**src/rtl/if_stage_pkg.sv**
```systemverilog
// Shared fetch-stage types and constants.
// RESET_PC default, ADEL exception code and the IF/ID bundle layout.
package if_stage_pkg;

    localparam logic [31:0] DEF_RESET_PC = 32'hBFC0_0000;
    localparam logic [4:0]  EXC_ADEL     = 5'h04;

    typedef struct packed {
        logic [31:0] pc;
        logic [31:0] inst;
        logic        adel;
    } if_id_t;

    localparam int IF_ID_W = $bits(if_id_t);

endpackage

```
**src/rtl/if_stage_if.sv**
```systemverilog
// SRAM-like instruction bus: request/addr_ok/data_ok.
// Master is the fetch stage, slave is the memory side.
interface if_stage_if;

    logic        inst_req;
    logic [31:0] inst_addr;
    logic        inst_addr_ok;
    logic        inst_data_ok;
    logic [31:0] inst_rdata;

    modport master (
        output inst_req,
        output inst_addr,
        input  inst_addr_ok,
        input  inst_data_ok,
        input  inst_rdata
    );

    modport slave (
        input  inst_req,
        input  inst_addr,
        output inst_addr_ok,
        output inst_data_ok,
        output inst_rdata
    );

endinterface

```
**src/rtl/if_stage.sv**
```systemverilog
// Instruction fetch: owns the PC, single outstanding bus request,
// one-entry output buffer, redirects with stale-response discard.
module if_stage
    import if_stage_pkg::*;
#(
    parameter logic [31:0] RESET_PC = DEF_RESET_PC
) (
    input  logic        clk,
    input  logic        reset,
    if_stage_if.master  bus,
    input  logic        redirect_valid,
    input  logic [31:0] redirect_pc,
    output logic        valid_out,
    input  logic        allow_out,
    output logic [31:0] out_pc,
    output logic [31:0] out_inst,
    output logic        out_adel
);

    localparam logic [2:0] S_REQ    = 3'd0;
    localparam logic [2:0] S_WAIT   = 3'd1;
    localparam logic [2:0] S_FULL   = 3'd2;
    localparam logic [2:0] S_CANCEL = 3'd3;
    localparam logic [2:0] S_HALT   = 3'd4;

    logic [2:0]  state;
    logic [31:0] pc;
    logic [31:0] fetch_pc;
    logic [31:0] buf_inst;
    logic        aligned;
    logic        fire;
    logic        avail;
    logic        xfer;
    if_id_t      item;

    assign aligned       = (pc[1:0] == 2'b00);
    assign bus.inst_req  = (state == S_REQ) && aligned;
    assign bus.inst_addr = pc;
    assign fire          = bus.inst_req && bus.inst_addr_ok;

    always_comb begin
        avail = 1'b0;
        item  = '{fetch_pc, buf_inst, 1'b0};
        case (state)
            S_REQ: begin
                if (!aligned) begin
                    avail = 1'b1;
                    item  = '{pc, 32'h0, 1'b1};
                end
            end
            S_WAIT: begin
                avail     = bus.inst_data_ok;
                item.inst = bus.inst_rdata;
            end
            S_FULL:  avail = 1'b1;
            default: avail = 1'b0;
        endcase
    end

    // A redirect kills whatever is presented in the same cycle.
    assign valid_out = avail && !redirect_valid;
    assign xfer      = valid_out && allow_out;
    assign {out_pc, out_inst, out_adel} = item;

    always_ff @(posedge clk or posedge reset) begin
        if (reset) begin
            state    <= S_REQ;
            pc       <= RESET_PC;
            fetch_pc <= 32'h0;
            buf_inst <= 32'h0;
        end else if (redirect_valid) begin
            pc <= redirect_pc;
            case (state)
                S_REQ:    state <= fire ? S_CANCEL : S_REQ;
                S_WAIT,
                S_CANCEL: state <= bus.inst_data_ok ? S_REQ : S_CANCEL;
                default:  state <= S_REQ;
            endcase
        end else begin
            case (state)
                S_REQ: begin
                    if (fire) begin
                        fetch_pc <= pc;
                        pc       <= pc + 32'd4;
                        state    <= S_WAIT;
                    end else if (xfer) begin
                        state <= S_HALT;
                    end
                end
                S_WAIT: begin
                    if (bus.inst_data_ok) begin
                        if (allow_out) begin
                            state <= S_REQ;
                        end else begin
                            buf_inst <= bus.inst_rdata;
                            state    <= S_FULL;
                        end
                    end
                end
                S_FULL: begin
                    if (allow_out) state <= S_REQ;
                end
                S_CANCEL: begin
                    if (bus.inst_data_ok) state <= S_REQ;
                end
                S_HALT:  state <= S_HALT;
                default: state <= S_REQ;
            endcase
        end
    end

endmodule

```
**src/flat_wrapper.sv**
```systemverilog
// flat-port wrapper written by rule: the top's interface ports become plain ports
module if_stage_flat import if_stage_pkg::*;
#(
    parameter logic [31:0] RESET_PC = DEF_RESET_PC
)
  (clk, reset, redirect_valid, redirect_pc, valid_out, allow_out, out_pc, out_inst, out_adel, bus_inst_req, bus_inst_addr, bus_inst_addr_ok, bus_inst_data_ok, bus_inst_rdata);
  if_stage_if bus_i ();
  input  logic clk;
  input  logic reset;
  input  logic redirect_valid;
  input  logic [31:0] redirect_pc;
  output logic valid_out;
  input  logic allow_out;
  output logic [31:0] out_pc;
  output logic [31:0] out_inst;
  output logic out_adel;
  output wire logic [$bits(bus_i.inst_req)-1:0] bus_inst_req;
  output wire logic [$bits(bus_i.inst_addr)-1:0] bus_inst_addr;
  input wire logic [$bits(bus_i.inst_addr_ok)-1:0] bus_inst_addr_ok;
  input wire logic [$bits(bus_i.inst_data_ok)-1:0] bus_inst_data_ok;
  input wire logic [$bits(bus_i.inst_rdata)-1:0] bus_inst_rdata;
  assign bus_inst_req = bus_i.inst_req;
  assign bus_inst_addr = bus_i.inst_addr;
  assign bus_i.inst_addr_ok = bus_inst_addr_ok;
  assign bus_i.inst_data_ok = bus_inst_data_ok;
  assign bus_i.inst_rdata = bus_inst_rdata;
  if_stage #(.RESET_PC(RESET_PC)) u_core (.clk(clk), .reset(reset), .bus(bus_i), .redirect_valid(redirect_valid), .redirect_pc(redirect_pc), .valid_out(valid_out), .allow_out(allow_out), .out_pc(out_pc), .out_inst(out_inst), .out_adel(out_adel));
endmodule
```
**config.mk**
```make
export PLATFORM = ihp-sg13g2
export DESIGN_NAME = if_stage_flat
export DESIGN_NICKNAME = d
export VERILOG_FILES = /design/src/rtl/if_stage_pkg.sv /design/src/rtl/if_stage_if.sv /design/src/rtl/if_stage.sv /design/src/flat_wrapper.sv
export SDC_FILE = /design/constraint.sdc
export NUM_CORES = 1
export LEC_CHECK = 0
export ABC_AREA = 1
export BUFFER_PORTS_ARGS = -buffer_cell sg13g2_buf_2
export CAP_MARGIN = 20
export CORE_AREA = 25 25 242 180
export CTS_CLUSTER_SIZE = 4
export DETAILED_ROUTE_END_ITERATION = 16
export DIE_AREA = 0 0 267 205
export MAX_ROUTING_LAYER = Metal4
export PLACE_DENSITY = 0.62
export REMOVE_ABC_BUFFERS = 1
export SLEW_MARGIN = 40
export SYNTH_ARGS = -nofsm -noshare
export SYNTH_HDL_FRONTEND = slang
export SYNTH_SLANG_ARGS = --single-unit
```
**constraint.sdc**
```tcl
create_clock -name clk -period 2.2 [get_ports clk]
set_clock_uncertainty 0.15 [all_clocks]
set_input_delay 0.11 -clock clk [delete_from_list [all_inputs] [get_ports clk]]
set_output_delay 0.11 -clock clk [all_outputs]
set_load 0.01 [all_outputs]
```
# == After elaboration in Yosys (flattened, before gate mapping) ==
# Cells that the tools add are included.
# classes
multipliers,0
n_reduce_logical,14
div,0
n_eq_ne,8
n_lt_le_gt_ge,0
n_addsub,1
mux,20
shift,0
bitwise,2
# op_table
op,count
$mux 32,4
$mux 65,1
$pmux 32 s2,1
$add 32x3->32 const B,1
$mux 3,6
$pmux 3 s5,1
$ne 3x3->1 const B,3
$reduce_and 4->1,2
$eq 3x2->1 const B,2
$mux 2,3
$pmux 3 s2,1
$logic_and 1x1->1,4
$ne 4x2->1 const B,1
$reduce_bool 2->1,2
$eq 3x1->1 const B,1
$eq 3x3->1 const B,1
$logic_not 3->1,1
$pmux 1 s3,1
$reduce_and 3->1,1
$logic_not 2->1,1
$mux 1,2
$not 1->1,2
$reduce_and 2->1,1
$reduce_or 2->1,1
$logic_not 1->1,1
# totals
mem_bits_ro,0
word_cells,49
latch_bits,0
memories,0
inputBits,70
mem_bits_rw,0
out_inout_bits,99
regBits,99

# == Depth between registers and ports, before layout ==
# depth
ltp_word,9
ltp_mapped,17
ltp_nobuf,16

# == Least setup slack after synthesis ==
# OpenSTA, ideal clock, no wires.
# synth_timing
path_type,register -> register
from,"register u_core.pc[2], in the netlist u_core.bus.inst_addr[2]"
to,"register u_core.pc[28], in the netlist u_core.bus.inst_addr[28]"
required_time_ps,1931
synth_period_minus_slack_ps,2287
stages_incl_launch_ff,17
setup_slack_ps,-87
arrival_time_ps,2018
setup_time_ps,119
n_path_buf,1
path_cell_list,dfrbpq_1 -> buf_8 -> nand2_2 -> nor3_2 -> nand4_1 -> nor3_2 -> nand4_1 -> nor3_2 -> nand4_1 -> nor3_2 -> nand3_1 -> nor3_2 -> nand3_1 -> o21ai_1 -> nand2_1 -> nand2_1 -> nand2_1
# synth_via
elab_chain_len,4
# synth_rtl
element,line_no,source
from (decl),if_stage.sv:27,logic [31:0] pc;
from (signal assigned),if_stage.sv:72,pc <= redirect_pc;
from (signal assigned),if_stage.sv:84,pc <= pc + 32'd4;
$add 32x3->32,if_stage.sv:84,
$mux 32,if_stage.sv:82,if (fire) begin
$mux 32,if_stage.sv:80,case (state)
$mux 32,if_stage.sv:71,end else if (redirect_valid) begin
# Every way passes these cells. The select of a mux whose other input is x is not followed.
# A chain may end at the register's enable or synchronous reset.

# == Worst setup path in the final report ==
# layout_timing
from,"register u_core.pc[4], in the netlist u_core.bus.inst_addr[4]"
to,"register u_core.pc[30], in the netlist u_core.bus.inst_addr[30]"
# The elaborated chain is that of the path after synthesis.

==> impl_results.html <==
<table>
<tr><th>Metric</th><th>Value</th></tr>
<tr><th colspan="2">GRT</th></tr>
<tr><td>Global routing's busiest layer</td><td>Metal2</td></tr>
<tr><td>Overall routing resource usage</td><td>8.66%</td></tr>
<tr><td>Number of antenna violations at the first check in global routing</td><td>0</td></tr>
<tr><td>Number of global-route vias before repair</td><td>5,678</td></tr>
<tr><td>Metal3 Usage GRT</td><td>10.8%</td></tr>
<tr><td>First-pass GRT wire length</td><td>39.2 mm</td></tr>
<tr><td>Remaining Overflow, GRT</td><td>0</td></tr>
<tr><td>Metal2 routing resource usage after global routing</td><td>14.6%</td></tr>
<tr><td>Pin count of the biggest net entering global routing</td><td>17</td></tr>
<tr><td>Global Route Metal4 Usage</td><td>0%</td></tr>
<tr><th colspan="2">Timing</th></tr>
<tr><td>Share of the clock period used by the worst path</td><td>99.7%</td></tr>
<tr><td>Slew at the pin with the worst max-slew slack</td><td>~0.46 ns</td></tr>
<tr><td>Final slew viol count</td><td>0</td></tr>
<tr><td>Unrepaired setup endpoints after global routing</td><td>true</td></tr>
<tr><td>Final critical path time including I/O delays and setup</td><td>2.19 ns</td></tr>
<tr><td>Relative slew margins</td><td>between 80% and 90%</td></tr>
<tr><td>Final setup fails</td><td>0</td></tr>
<tr><td>Fmax</td><td>0.456 GHz</td></tr>
<tr><td>Number of endpoints with negative hold slack in the final report</td><td>0</td></tr>
<tr><td>Crit path setup slack, layout</td><td>0.00676 ns</td></tr>
<tr><td>Max-fanout violation count</td><td>1</td></tr>
<tr><th colspan="2">Placement</th></tr>
<tr><td>Routability congestion estimate from global placement</td><td>0.672</td></tr>
<tr><td>Half-perimeter wire length of the detailed placement result</td><td>around 21 mm</td></tr>
<tr><td>Post-placement worst setup slack</td><td>-0.0872 ns</td></tr>
<tr><td># port buffers</td><td>168</td></tr>
<tr><th colspan="2">Worst setup path</th></tr>
<tr><td>Worst Path Max Fanout</td><td>3</td></tr>
<tr><td>Data arrival time of the critical path</td><td>2.23 ns</td></tr>
<tr><td>CP required</td><td>2.23 ns</td></tr>
<tr><td>CP startpoint kind</td><td>flip-flop</td></tr>
<tr><td>Type of element capturing the critical path</td><td>flip-flop</td></tr>
<tr><td>Kind of critical path</td><td>flip-flop to flip-flop</td></tr>
<tr><th colspan="2">Floorplan</th></tr>
<tr><td>Cell Rows</td><td>40</td></tr>
<tr><td>TAP cells</td><td>0</td></tr>
<tr><td>Height of the die</td><td>205 um</td></tr>
<tr><td>Initial core utilization</td><td>between 20% and 30%</td></tr>
<tr><td>Die area</td><td>about 55,000 um2</td></tr>
<tr><td>Number of top-level pins</td><td>169</td></tr>
<tr><td>Total core area</td><td>32,700 um2</td></tr>
<tr><td>Die boundary width</td><td>267 um</td></tr>
<tr><th colspan="2">Synth</th></tr>
<tr><td>Number of unique standard cell types used by synthesis</td><td>22</td></tr>
<tr><td>Yosys top cell area share</td><td>51.5%</td></tr>
<tr><td>Leading cell types by total area after synthesis</td><td>dfrbpq_1 (51%), a21oi_1 (8.8%), nor2_1 (8.2%), nand2_1 (6.5%), o21ai_1 (6.1%)</td></tr>
<tr><td>Synthesized area per cell</td><td>14.3 um2</td></tr>
<tr><td>Most area-hungry cell type in the Yosys netlist</td><td>dfrbpq_1</td></tr>
<tr><td>Total of flip-flops plus latches after synthesis</td><td>slightly below 100</td></tr>
<tr><td>Synthesis warning total</td><td>1</td></tr>
<tr><td>Total standard cell area after synthesis</td><td>9420 um2</td></tr>
<tr><td>Synth Instances</td><td>660</td></tr>
<tr><td>Sequential fraction of the synthesis area</td><td>roughly half</td></tr>
<tr><th colspan="2">Layout</th></tr>
<tr><td>Share of final-layout standard cells stronger than drive strength 1</td><td>21.7%</td></tr>
<tr><td>Util after Layout</td><td>roughly two fifths</td></tr>
<tr><td>Area growth syn-to-layout</td><td>42.4%</td></tr>
<tr><td>Nets</td><td>1,051</td></tr>
<tr><td>Count of antenna diodes in the layout</td><td>0</td></tr>
<tr><th colspan="2">Routing</th></tr>
<tr><td>Average vias per placed instance</td><td>5.39</td></tr>
<tr><td>Residual antenna-violating net count after detailed routing</td><td>0</td></tr>
<tr><td>Detailed-route DRC error count</td><td>0</td></tr>
<tr><td>Number of iterations in the first detailed-routing pass</td><td>6</td></tr>
<tr><td>Number of vias after detailed routing</td><td>5,346</td></tr>
<tr><td>Wire length after detailed routing</td><td>26.1 mm</td></tr>
<tr><td>DR iter-0 viols</td><td>170</td></tr>
<tr><td>DR WL/cell</td><td>26.3 um</td></tr>
<tr><th colspan="2">Clock network</th></tr>
<tr><td>CTS sink cnt</td><td>99</td></tr>
<tr><td>TritonCTS clock tree</td><td>built</td></tr>
<tr><td>Maximum level of the CTS H-tree</td><td>4</td></tr>
<tr><td>Post-CTS clock slew at the launch and capture registers of the worst setup and hold paths</td><td>0.03 ns</td></tr>
<tr><td>Clock latency of the later-clocked register in the worst-skew pair</td><td>0.30 ns</td></tr>
<tr><td>Number of clock buffers inserted by TritonCTS</td><td>17</td></tr>
<tr><td>Clock root buffer master</td><td>buf_8</td></tr>
<tr><td>CTS max path bufs</td><td>2</td></tr>
<tr><th colspan="2">Status</th></tr>
<tr><td>Status</td><td>complete, but fails checks</td></tr>
<tr><td>Violations in the final reports</td><td>fanout limit</td></tr>
<tr><th colspan="2">Power</th></tr>
<tr><td>Power Dens Cells</td><td>roughly 530 nW/um2</td></tr>
<tr><td>Leakage power of the design</td><td>about 1300 nW</td></tr>
<tr><td>Worst vdd ir</td><td>~0.0089 V</td></tr>
<tr><th colspan="2">Flow run</th></tr>
<tr><td>Max cap viols</td><td>0</td></tr>
<tr><th colspan="2">Worst hold path</th></tr>
<tr><td>Type of the worst min-delay path</td><td>primary input to async pin</td></tr>
</table>
==> stage by stage <==
stage	hold WS [ns]	cell area, um2	power (mW)	TNS [ns]	cells
2_1_floorplan	0.0409	9100	4.42	-36.30	618
3_3_place_gp	0.124	11400	5.45	0	884
3_5_place_dp	0.127	11400	5.47	-0.180	884
4_1_cts	0.0180	13400	7.27	-0.000509	987
5_1_grt	0.0280	13400	7.59	-1.02	992
6_report	0.0438	13400	7.18	0	992
==> Yosys cell counts <==
library cell,n
nor4_1,1
nand2b_1,14
o21ai_1,63
dfrbpq_1,99
a21o_1,2
nand3_1,20
a21oi_1,91
inv_2,1
a22oi_1,20
nand2_2,1
nor2b_1,2
buf_1,41
nor3_1,4
buf_8,1
nand4_1,8
nor2_1,106
inv_1,81
nor2_2,1
nor3_2,11
xnor2_1,5
nand2_1,84
nand3b_1,4
==> per-layer routing <==
| metal | vias up | routed length (um) |
|---|---|---|
| Metal1 | 2881 | - |
| Metal5 | - | 0 |
| Metal2 | 2403 | 13600 |
| Metal4 | 0 | 228 |
| Metal3 | 62 | 12200 |
==> logic make-up (layout without fill, tap and decap cells) <==
| logic type | count (synthesis) | count (layout) | synth area share [%] |
|---|---|---|---|
| simple gates | 256 | 256 | 22.2 |
| compound gates | 176 | 176 | 17.4 |
| buf+inv | 124 | 456 | 8.16 |
| flops | 99 | 99 | 51.5 |
| xor+xnor | 5 | 5 | 0.770 |
==> state kept, by name (all words and copies together) (netlist names) <==
register / flops
u_core.buf_inst: 32
u_core.bus.inst_addr: 32
u_core.fetch_pc: 32
u_core.state: 3
==> worst max-delay path, cell delays in order (launching register included) <==
cell,delay [ns]
dfrbpq_2,0.19
nand3_1,0.12
nor3_2,0.12
nand4_1,0.17
nor3_2,0.11
nand4_1,0.16
nor3_2,0.12
nand4_1,0.17
nor3_2,0.14
nand4_1,0.11
buf_2,0.12
nor3_2,0.11
nand4_1,0.16
nand3_1,0.08
nand2_1,0.05
==> worst paths after layout <==
| kind | start | end | slack [ns] | cells past startpoint |
|---|---|---|---|---|
| worst max-delay path | u_core.bus.inst_addr[4]$_DFFE_PP0P_ | u_core.bus.inst_addr[30]$_DFFE_PP0P_ | 0.007 | 14 |
| worst min-delay path | reset | u_core.buf_inst[26]$_DFFE_PP0P_ | 0.04 | 2 |
| worst max register to register | u_core.bus.inst_addr[4]$_DFFE_PP0P_ | u_core.bus.inst_addr[30]$_DFFE_PP0P_ | 0.007 | 14 |
| worst min register to register | u_core.fetch_pc[1]$_DFFE_PP0P_ | u_core.fetch_pc[1]$_DFFE_PP0P_ | 0.13 | 2 |
| max in group asynchronous | reset | u_core.bus.inst_addr[28]$_DFFE_PP1P_ | 1.25 | 4 |
| min in group clk | bus_inst_addr_ok | u_core.fetch_pc[4]$_DFFE_PP0P_ | 0.11 | 6 |
==> layout make-up <==
class | instances | area [um2]
clock buffers | 17 | 749
multi-input cells | 437 | 3810
fillers | 2064 | 19300
clock inverters | 13 | 70.8
flip-flops and latches | 99 | 4860
inverters | 82 | 452
repair buffers | 344 | 3480
==> power breakdown <==
group          internal (mW)  switching, mW
clock                   1.11          0.572
sequential              3.22          0.197
combinational          0.918           1.16
==> placed cells by master, fill, tap and decap left out <==
cell type      netlist  routed
a21o_1               2       2
a21oi_1             91      91
a22oi_1             20      20
buf_1               41      97
buf_16               0      16
buf_2                0     174
buf_4                0       3
buf_8                1       2
dfrbpq_1            99      95
dfrbpq_2             0       4
dlygate4sd3_1        0      69
inv_1               81      94
inv_4                0       1
nand2_1             84      84
nand2_2              1       1
nand2b_1            14      14
nand3_1             20      20
nand3b_1             4       4
nand4_1              8       8
nor2_1             106     104
nor2_2               1       3
nor2b_1              2       2
nor3_1               4       4
nor3_2              11      11
nor4_1               1       1
o21ai_1             63      63
xnor2_1              5       5
==> timing repair <==
item	4_1_cts	5_1_grt
hold endpoints to repair	67	0
setup buffers	4	5
pin swaps	2	3
hold buffers	69	0
endpoints found under the setup margin	5	9
gates resized for setup	0	9
Power figures use the tool's default switching activity.
